File: src/rtl/weight_pingpong_buf.sv
// Double-buffered weight store: the loader fills one bank while the PE array reads the other;
// a request/acknowledge swap hands a complete tile to the read side.
module weight_pingpong_buf #(
    parameter int unsigned DATA_W = 72,
    parameter int unsigned DEPTH  = 21,
    parameter int unsigned IDX_W  = 7
) (
    input  logic              clk,
    input  logic              rst,
    input  logic              wr_en,
    input  logic [IDX_W-1:0]  wr_index,
    input  logic [DATA_W-1:0] wr_data,
    input  logic              wr_last,
    output logic              wr_ready,
    output logic              wr_err,
    input  logic              swap_req,
    output logic              swap_ack,
    input  logic              rd_en,
    input  logic [IDX_W-1:0]  rd_index,
    output logic [DATA_W-1:0] rd_data,
    output logic              rd_valid,
    output logic              act_valid,
    output logic              act_bank
);
    localparam int unsigned    AW      = (DEPTH > 1) ? $clog2(DEPTH) : 1;
    localparam logic [IDX_W:0] DEPTH_C = (IDX_W + 1)'(DEPTH);

    logic [DATA_W-1:0] mem [2][DEPTH];

    logic       act_sel;
    logic [1:0] full;
    logic       fill_sel;
    logic       wr_in_range;
    logic       rd_in_range;
    logic       wr_ok;
    logic       swap_ok;
    logic       rd_ok;

    always_comb begin
        fill_sel    = ~act_sel;
        wr_ready    = ~full[fill_sel];
        act_valid   = full[act_sel];
        act_bank    = act_sel;
        wr_in_range = {1'b0, wr_index} < DEPTH_C;
        rd_in_range = {1'b0, rd_index} < DEPTH_C;
        wr_ok       = wr_en & wr_ready & wr_in_range;
        // A full fill bank forces wr_ready low, so wr_ok and swap_ok never coincide.
        swap_ok     = swap_req & full[fill_sel];
        rd_ok       = rd_en & act_valid;
    end

    always_ff @(posedge clk) begin
        if (wr_ok) begin
            mem[fill_sel][wr_index[AW-1:0]] <= wr_data;
        end
    end

    always_ff @(posedge clk or posedge rst) begin
        if (rst) begin
            act_sel  <= 1'b0;
            full     <= '0;
            rd_data  <= '0;
            rd_valid <= 1'b0;
            swap_ack <= 1'b0;
            wr_err   <= 1'b0;
        end else begin
            wr_err   <= wr_en & ~wr_ok;
            swap_ack <= swap_ok;
            rd_valid <= rd_ok;
            if (wr_ok && wr_last) begin
                full[fill_sel] <= 1'b1;
            end
            // Old active bank becomes the new fill bank and loses its tile.
            if (swap_ok) begin
                act_sel       <= ~act_sel;
                full[act_sel] <= 1'b0;
            end
            if (rd_ok) begin
                rd_data <= rd_in_range ? mem[act_sel][rd_index[AW-1:0]] : '0;
            end
        end
    end
endmodule
File: config.mk
export PLATFORM = ihp-sg13g2
export DESIGN_NAME = weight_pingpong_buf
export DESIGN_NICKNAME = d
export VERILOG_FILES = /design/src/rtl/weight_pingpong_buf.sv
export SDC_FILE = /design/constraint.sdc
export NUM_CORES = 2
export LEC_CHECK = 0
export ABC_AREA = 1
export BUFFER_PORTS_ARGS = -buffer_cell sg13g2_buf_2
export CAP_MARGIN = 40
export CORE_UTILIZATION = 40
export DETAILED_ROUTE_END_ITERATION = 12
export PLACE_DENSITY = 0.64
export SLEW_MARGIN = 20
export SYNTH_ARGS = -nofsm -noshare
export SYNTH_HDL_FRONTEND = slang
export SYNTH_SLANG_ARGS = --single-unit
File: constraint.sdc
create_clock -name clk -period 2.6 [get_ports clk]
set_clock_uncertainty 0.15 [all_clocks]
set_input_delay 0.52 -clock clk [delete_from_list [all_inputs] [get_ports clk]]
set_output_delay 0.52 -clock clk [all_outputs]
set_load 0.005 [all_outputs]
File: ihp-sg13g2_excerpts/config.mk
# Excerpt of ihp-sg13g2/config.mk
# The design's config.mk overrides what is set with ?=.
export DONT_USE_CELLS += \
sg13g2_lgcp_1 \
sg13g2_sighold \
sg13g2_slgcp_1 \
sg13g2_dfrbp_2
export MIN_ROUTING_LAYER    ?= Metal2
export MAX_ROUTING_LAYER    ?= Metal5
File: ihp-sg13g2_excerpts/tech.lef
# Excerpt of ihp-sg13g2/lef/sg13g2_tech.lef
LAYER Metal1
  TYPE ROUTING ;
  DIRECTION HORIZONTAL ;
  PITCH 0.42 ;
  WIDTH 0.16 ;
END Metal1
LAYER Metal2
  TYPE ROUTING ;
  DIRECTION VERTICAL ;
  PITCH 0.48 ;
  WIDTH 0.20 ;
END Metal2
LAYER Metal3
  TYPE ROUTING ;
  DIRECTION HORIZONTAL ;
  PITCH 0.42 ;
  WIDTH 0.20 ;
END Metal3
LAYER Metal4
  TYPE ROUTING ;
  DIRECTION VERTICAL ;
  PITCH 0.48 ;
  WIDTH 0.20 ;
END Metal4
LAYER Metal5
  TYPE ROUTING ;
  DIRECTION HORIZONTAL ;
  PITCH 0.42 ;
  WIDTH 0.20 ;
END Metal5
# Excerpt of ihp-sg13g2/lef/sg13g2_stdcell.lef
SITE CoreSite
  CLASS CORE ;
  SIZE 0.48 BY 3.78 ;
END CoreSite
File: ihp-sg13g2_excerpts/setRC.tcl
# Excerpt of ihp-sg13g2/setRC.tcl
# kohm/um and pF/um, for estimates until the routed wires are extracted.
set_layer_rc -layer Metal2 -resistance 2.53519E-03 -capacitance 1.69121E-04
set_layer_rc -layer Metal3 -resistance 1.54329E-03 -capacitance 1.82832E-04
set_layer_rc -layer Metal4 -resistance 6.31424E-04 -capacitance 1.66454E-04
set_layer_rc -layer Metal5 -resistance 6.84051E-04 -capacitance 8.57431E-05
set_wire_rc -signal -resistance 2.07259E-03 -capacitance 1.73072E-04
set_wire_rc -clock -resistance 2.48603E-03 -capacitance 1.44812E-04
File: ihp-sg13g2_excerpts/cells.lib
/* An excerpt, not the whole library; the values are those that the flow read. It holds, for a
   selection of cell families, the type with the most total area after synthesis. It also covers
   part of the worst setup path after layout. Delay tables are given for some arcs of that path.
   Everything else is left out. */
/* ihp-sg13g2/lib/sg13g2_stdcell_typ_1p20V_25C.lib */
library (sg13g2_stdcell_typ_1p20V_25C) {
  delay_model : table_lookup;
  capacitive_load_unit (1,pf);
  leakage_power_unit : "1pW";
  time_unit : "1ns";
  voltage_unit : "1V";
  input_threshold_pct_fall : 50;
  input_threshold_pct_rise : 50;
  nom_temperature : 25;
  nom_voltage : 1.2;
  output_threshold_pct_fall : 50;
  output_threshold_pct_rise : 50;
  slew_lower_threshold_pct_fall : 20;
  slew_lower_threshold_pct_rise : 20;
  slew_upper_threshold_pct_fall : 80;
  slew_upper_threshold_pct_rise : 80;
  operating_conditions (sg13g2_stdcell_typ_1p20V_25C) {
    process : 1;
    temperature : 25;
    voltage : 1.2;
  }
  lu_table_template (TIMING_DELAY_7x7ds1) {
    variable_1 : input_net_transition;
    variable_2 : total_output_net_capacitance;
  }
  cell (sg13g2_dfrbpq_1) {
    area : 48.9888;
    cell_leakage_power : 510.516;
    pin (Q) {
      direction : "output";
      function : "IQ";
    }
    pin (CLK) {
      direction : "input";
      capacitance : 0.00276968;
    }
    pin (D) {
      direction : "input";
      capacitance : 0.00141962;
    }
    pin (RESET_B) {
      direction : "input";
      capacitance : 0.00508666;
    }
    ff (IQ,IQN) {
      clear : "RESET_B'";
      clocked_on : "CLK";
      next_state : "D";
    }
  }
  cell (sg13g2_nand2_1) {
    area : 7.2576;
    cell_leakage_power : 81.2456;
    pin (Y) {
      direction : "output";
      function : "!(A*B)";
    }
    pin (A) {
      direction : "input";
      capacitance : 0.00288593;
    }
    pin (B) {
      direction : "input";
      capacitance : 0.00297812;
    }
  }
  cell (sg13g2_nand3_1) {
    area : 9.072;
    pin (Y) {
      direction : "output";
      function : "!(A*B*C)";
      timing () {
        related_pin : "A";
        timing_sense : negative_unate;
        timing_type : combinational;
        cell_rise (TIMING_DELAY_7x7ds1) {
          index_1 ("0.0186, 0.0966, 0.174, 0.3294, 0.6408, 1.263, 2.5074");
          index_2 ("0.001, 0.0234, 0.039, 0.0648, 0.108, 0.18, 0.3");
          values ( \
            "0.0256186, 0.0893872, 0.132626, 0.204086, 0.323584, 0.523091, 0.854981", \
            "0.0492942, 0.132368, 0.176997, 0.248766, 0.368561, 0.568178, 0.900278", \
            "0.0610425, 0.166523, 0.216295, 0.290763, 0.410918, 0.610094, 0.942383", \
            "0.0764684, 0.219743, 0.282208, 0.3685, 0.496372, 0.6983, 1.03041", \
            "0.093772, 0.296743, 0.380926, 0.493789, 0.64748, 0.868578, 1.20932", \
            "0.109851, 0.394886, 0.516224, 0.669968, 0.874703, 1.14801, 1.53438", \
            "0.116703, 0.512206, 0.685813, 0.909425, 1.19502, 1.56868, 2.06045" \
          );
        }
      }
    }
    pin (A) {
      direction : "input";
      capacitance : 0.00287977;
    }
    pin (B) {
      direction : "input";
      capacitance : 0.00300949;
    }
    pin (C) {
      direction : "input";
      capacitance : 0.00297917;
    }
  }
  cell (sg13g2_o21ai_1) {
    area : 9.072;
    cell_leakage_power : 126.64;
    pin (Y) {
      direction : "output";
      function : "!((A1+A2)*B1)";
      timing () {
        related_pin : "A1";
        timing_sense : negative_unate;
        timing_type : combinational;
        cell_fall (TIMING_DELAY_7x7ds1) {
          index_1 ("0.0186, 0.0966, 0.174, 0.3294, 0.6408, 1.263, 2.5074");
          index_2 ("0.001, 0.0234, 0.039, 0.0648, 0.108, 0.18, 0.3");
          values ( \
            "0.0463427, 0.141384, 0.206096, 0.312835, 0.491527, 0.788969, 1.28459", \
            "0.0732122, 0.176555, 0.241735, 0.348663, 0.527427, 0.824863, 1.32033", \
            "0.089886, 0.206298, 0.274053, 0.382101, 0.560917, 0.858647, 1.35448", \
            "0.11147, 0.254549, 0.329951, 0.444608, 0.626838, 0.925009, 1.42063", \
            "0.137592, 0.328458, 0.419869, 0.550991, 0.749079, 1.05726, 1.55546", \
            "0.166737, 0.433131, 0.552685, 0.716619, 0.949946, 1.29328, 1.81636", \
            "0.199399, 0.565233, 0.732938, 0.954609, 1.25187, 1.66783, 2.264" \
          );
        }
      }
    }
    pin (A1) {
      direction : "input";
      capacitance : 0.00337155;
    }
    pin (A2) {
      direction : "input";
      capacitance : 0.0033406;
    }
    pin (B1) {
      direction : "input";
      capacitance : 0.00320963;
    }
  }
}
# Word level (Yosys, flattened, before mapping)
# Memory sizes are Yosys's and may differ from the RTL's.
# Index checks and enable logic that the tools add are counted.
classes:
  magnitude_cmp: 9
  n_mux: 18
  n_bitwise: 13
  n_reduce_logical: 4
ops:
  columns: ["cell", "n"]
  rows:
  - ["$mux 1512", 1]
  - ["$bmux 72 s5", 1]
  - ["$demux 72 s5", 1]
  - ["$mux 72", 4]
  - ["$lt 7x5->1 const B", 2]
  - ["$ge 6x6->1 const B", 2]
  - ["$not 5->6", 2]
  - ["$mux 1", 7]
  - ["$lt 6x1->1 const B", 1]
  - ["$and 1x1->1", 5]
  - ["$logic_and 1x1->1", 4]
  - ["$lt 1x2->1 const B", 2]
  - ["$mux 2", 2]
  - ["$not 1->1", 3]
  - ["$and 2x2->2", 1]
  - ["$demux 1 s1", 2]
  - ["$ge 1x1->1 const B", 2]
  - ["$not 2->2", 1]
  - ["$or 2x2->2", 1]
totals:
  ff_bits: 78
  ram_bits: 3024
  input_bits: 92
  output_inout_bits: 78
  elab_cells: 51
  mem_count: 1
memory_table:
  columns: ["memory", "words", "word_bits", "read_ports", "rd_ports_with_merged_regs", "write_ports", "line", "rtl"]
  rows:
  - ["mem", 2, 1512, 1, 0, 1, "28", "logic [DATA_W-1:0] mem [2][DEPTH];"]

# Depth between registers and ports, before layout
logic_depth:
  ltp_word: 10
  depth_mapped: 15
  depth_no_buf: 11

# Worst setup path after synthesis
# OpenSTA, ideal clock, no wires.
synth_path:
  path_kind: "input to register"
  startpoint: "input wr_index[5]"
  endpoint: "memory mem[1][1050] (netlist name)"
  setup_ps: 126
  t_arrival_ps: 1447
  required_ps: 2324
  path_slack_ps: 877
  cell_stages: 12
  path_buffers: 4
  path_cell_list: "nor3_2 > o21ai_1 > nor2_2 > nand4_1 > buf_4 > nor2_2 > nand2_2 > buf_8 > buf_16 > buf_16 > nand2_1 > o21ai_1"
synth_via:
  elab_chain_len: 4
synth_lines:
  columns: ["item", "line", "rtl"]
  rows:
  - ["start: declaration", "11", "input logic [IDX_W-1:0] wr_index,"]
  - ["$lt 7x5->1", "44", "wr_in_range = {1'b0, wr_index} < DEPTH_C;"]
  - ["$and 1x1->1", "46", "wr_ok = wr_en & wr_ready & wr_in_range;"]
  - ["$mux 1", "53", "if (wr_ok) begin"]
  - ["$mux 1512 (not written as such)", "54", "mem[fill_sel][wr_index[AW-1:0]] <= wr_data;"]
  - ["end: declaration", "28", null]
# Every way passes these cells.

# Worst setup path after layout
layout_path:
  startpoint: "register act_sel (netlist: act_bank)"
  endpoint: "register rd_data[27]"
layout_via:
  elab_chain_len: 5
  word_cells_on_any_way: 8
  classes_between: "6 x mux; 1 x bitwise; 1 x memory"
layout_lines:
  columns: ["item", "line", "rtl"]
  rows:
  - ["start: declaration", "30", "logic act_sel;"]
  - ["start signal: assignment", "75", "act_sel <= ~act_sel;"]
  - ["$mem_v2 2x1512", null, null]
  - ["$bmux 72 s5", "79", "rd_data <= rd_in_range ? mem[act_sel][rd_index[AW-1:0]] : '0;"]
  - ["$mux 72 (not written as such) (2 in series)", "79", null]
  - ["$mux 72", "79", null]
  - ["end signal: assignment", "79", null]
  - ["end: declaration", "20", "output logic [DATA_W-1:0] rd_data,"]
# Parallel ways exist; a longest one is shown, timed or not. The select of a mux whose other input is x is not followed.
# A chain may end at the register's enable or synchronous reset.

# Cells and area after synthesis, for the excerpt's cell types
synth_cell_usage:
  columns: ["cell_type", "n", "total_area_um2"]
  rows:
  - ["dfrbpq_1", 3102, 151963.3]
  - ["nand2_1", 4685, 34001.9]
  - ["o21ai_1", 3450, 31298.4]
  - ["nand3_1", 1402, 12718.9]
  - ["other types (23)", 5736, 66153.0]
  - ["total", 18375, 296135.5]

# Cell delays on the worst setup path of the routed design
# Loads are pin plus wire capacitance. Wire resistance can move a delay away from a plain table lookup.
layout_launch:
  path_kind: "register to register"
  launch_clk_at_ns: 0.5264
layout_arcs:
  columns: ["cell_type", "pins", "edges", "input_wire_delay_ns", "in_slew_ns", "output_load_pF", "arc_delay_ns"]
  rows:
  - ["dfrbpq_1", "CLK -> Q", "rise -> rise", 0.0000, 0.0257, 0.0736, 0.3626]
  - ["buf_8", "A -> X", "rise -> rise", 0.0036, 0.3011, 0.1610, 0.2103]
  - ["buf_2", "A -> X", "rise -> rise", 0.0124, 0.1022, 0.0487, 0.1691]
  - ["buf_2", "A -> X", "rise -> rise", 0.0003, 0.1062, 0.0594, 0.1843]
  - ["buf_1", "A -> X", "rise -> rise", 0.0018, 0.1272, 0.0375, 0.1969]
  - ["buf_1", "A -> X", "rise -> rise", 0.0003, 0.1584, 0.0428, 0.2202]
  - ["o21ai_1", "A1 -> Y", "rise -> fall", 0.0008, 0.1797, 0.0037, 0.1049]
  - ["nand2_1", "A -> Y", "fall -> rise", 0.0000, 0.0592, 0.0049, 0.0467]
  - ["nand3_1", "B -> Y", "rise -> fall", 0.0000, 0.0369, 0.0076, 0.0995]
  - ["nor2_1", "A -> Y", "fall -> rise", 0.0001, 0.0846, 0.0191, 0.1726]
  - ["nand2_1", "B -> Y", "rise -> fall", 0.0005, 0.1740, 0.0040, 0.0901]
  - ["nand3_1", "A -> Y", "fall -> rise", 0.0000, 0.0520, 0.0162, 0.0845]
  - ["nand2_1", "A -> Y", "rise -> fall", 0.0004, 0.1276, 0.0035, 0.0714]
  - ["nand2_1", "A -> Y", "fall -> rise", 0.0000, 0.0507, 0.0036, 0.0397]
  - ["nand2_1", "A -> Y", "rise -> fall", 0.0000, 0.0315, 0.0045, 0.0490]
layout_capture:
  t_arrival_ns: 2.6485
  required_ns: 2.8505
  path_slack_ns: 0.2020

==> reports/results.txt <==
Worst path most repeated cell: nand2_1
vias in the first global route: 130549
crit end category: flip-flop
ratio of cells with drive above 1 in the final layout: 10.2%
DIE AREA: 0.802 mm2
CP top delay family: buffers and inverters
Cell Area, Synth: 0.296 mm2
largest net degree at the start of global routing: 17
CTS tree: built
DIE WIDTH: 895 um
Filler Cell Count: 43798
Detail Route Metal4 WL: 35300 um
Die Y: 895 um
nets: 23313
root cell of the clock tree: buf_16
Hold Path Class: reg2reg
Initial Util: 40.1%
grt ovf: 0
crit path from: act_bank
Pins Over Slew Limit: 0
Metal3 WL: 324000 um
Num CTS Buffers: 457
post-layout min period: 2400 ps
Yosys Warn Count: 1
dpl hpwl: 555000 um
DR pass1 iterations: 5
Leak Pwr: 26700 nW
core region area: 0.738 mm2
antenna violations before repair: 33
first-pass GRT wire length: 1030000 um
total power: 130 mW
worst r2r src: act_bank
power density over the cells: 382 mW/mm2
# port buffers: 169
H-tree depth: 6
Buf/Inv on CP: 5
R2R depth: 14
clock-pin slew on the worst setup and hold paths: 30 ps
Routed WL per cell: 30.7 um
GRT Total Usage: 11.0%
Syn Area/Cell: 16.1 um2
Vias: 133590
Clk Latency, worst-skew pair: 530 ps
Final Non-Filler Cells: 23286
Critical Path Stages: 14
Critical Path AT: 2650 ps
Critical-path top delay cell: dfrbpq_1
Synth Register Bits: 3102
number of vias per cell: 5.74
worst r2r dst: rd_data[27]
WL Metal2: 356000 um
Crit Path Max Fanout: 8
CP endpoint: rd_data[27]
final setup vio count: 0
Worst VDD drop: 46.9 mV
max-fanout violation count: 5
initial drt markers: 8212
sequential fraction of the synthesis area: 51.3%
Hold Fails Final Rpt: 0
WS Path Type: reg2reg
slew margin rel.: 78.5%
final setup TNS: 0 ps
RSZ-0062 raised after global routing: no
Slew @ Worst Pin: 539 ps
status: complete, but fails checks
Synth cell types: 27
crit-path cells: buf_8, buf_2, buf_2, buf_1, buf_1, o21ai_1, nand2_1, nand3_1, nor2_1, nand2_1, nand3_1, nand2_1, nand2_1, nand2_1
number of remaining DRC errors: 0
flop2flop setup slack: 200 ps
Layout area overhead: 14.8%
clk buf depth: 4
fin crit share: 92.2%
element type at the critical path start: flip-flop
synthesized netlist cell count: 18375
clock sink count: 3102
most common cell after layout, fill and taps aside: nand2_1
num rows: 227
slowest cell delay on critical path: 360 ps
ANT nets after route: 0
Cells after DPL: 22747
fmax: 417 MHz
RD Place Congestion: 0.477
failing checks: max-fanout violations
most frequent cells in the layout: 4685 x nand2_1, 3450 x o21ai_1, 3102 x dfrbpq_1
IO Count: 170
Routed Wire Length: 715000 um
CP required: 2850 ps
Tapcells: 0
max_cap viols: 0
## through the flow
step | hold WS, ps | util, % | setup WS, ps | instance area [um2]
global route | 2.33 | 46.0 | 6.56 | 340000
detailed placement | 128 | 42.8 | -41.8 | 316000
floorplan | 114 | - | 368 | 318000
global placement | 125 | 42.8 | -73.9 | 316000
CTS | 0.149 | 46.0 | 117 | 340000
finish | 133 | 46.1 | 202 | 340000
## synth_stat cells, drive strengths merged
master  instances  area share, %
nand2        5221             13
nand3        1402            4.3
dfrbpq       3102             51
inv          1180            2.2
nand2b        902            2.8
nor2b         216           0.66
buf          1758             11
o21ai        3450             11
nor2          363           0.92
and3            1         0.0043
a21oi         621            1.9
mux2           12          0.074
nor4            1         0.0074
nor3            5          0.023
nand3b        138           0.59
tiehi           1         0.0025
nand4           2         0.0074
## final cells by class
cell class / count / area [um2] / share of cell area, %
flip-flops and latches: 3102 / 152000 / 44.7
multi-input cells: 12334 / 104000 / 30.7
repair buffers: 3122 / 31600 / 9.30
clock buffers: 517 / 23500 / 6.90
tie cells: 3024 / 21900 / 6.46
inverters: 1180 / 6440 / 1.89
diodes: 6 / 32.7 / 0.00961
clock inverters: 1 / 7.26 / 0.00214
## repair_timing
action                     4_1_cts  5_1_grt
gates resized for setup          0        1
hold endpoints to repair        32        0
hold buffers                    15        0
setup buffers                    0        0
setup endpoints to repair        0        2
## flip-flops by register name, summed over array words and instances (netlist names)
signal and cells:
act_bank 1, full 2, mem 3024, rd_data 72, rd_valid 1, swap_ack 1, wr_err 1
## how the worst min path moves through the flow
stage	startpoint	slack, ps	to	cells after the start
floorplan	mem[0][885]	110	mem[0][885]	2
global placement	mem[0][893]	120	mem[0][893]	2
detailed placement	mem[0][470]	130	mem[0][470]	2
CTS	wr_data[64]	0.1	mem[1][928]	3
global route	wr_data[64]	2	mem[1][928]	3
finish	mem[1][710]	130	mem[1][710]	2
## metal layers
| metal | up-vias | part of all wire (%) | GRT usage [%] |
|---|---|---|---|
| Metal3 | 3491 | 45 | 18.4 |
| Metal5 | - | 0.032 | 0 |
| Metal4 | 27 | 4.9 | 0.437 |
| Metal2 | 61762 | 50 | 26.0 |
| Metal1 | 68310 | - | - |
## worst min-delay path, cell delays in order, from the launching register on
cell and delay [ps]:
dfrbpq_1 180, nand2_2 40, o21ai_1 30
## cell families after synthesis
group	synth area share, %
AO/OA/AOI/OAI	12.5
AND/OR/NAND/NOR	22.7
multiplexers	0.0735
buffers and inverters	13.4
flip-flops	51.3
other	0.00245
## report_power, final
| group | total [mW] | internal, mW | switching (mW) |
|---|---|---|---|
| Clock | 44.0 | 28.8 | 15.2 |
| Combinational | 15.2 | 5.43 | 9.77 |
| Sequential | 70.5 | 69.2 | 1.34 |
(Power assumes the default switching activity.)
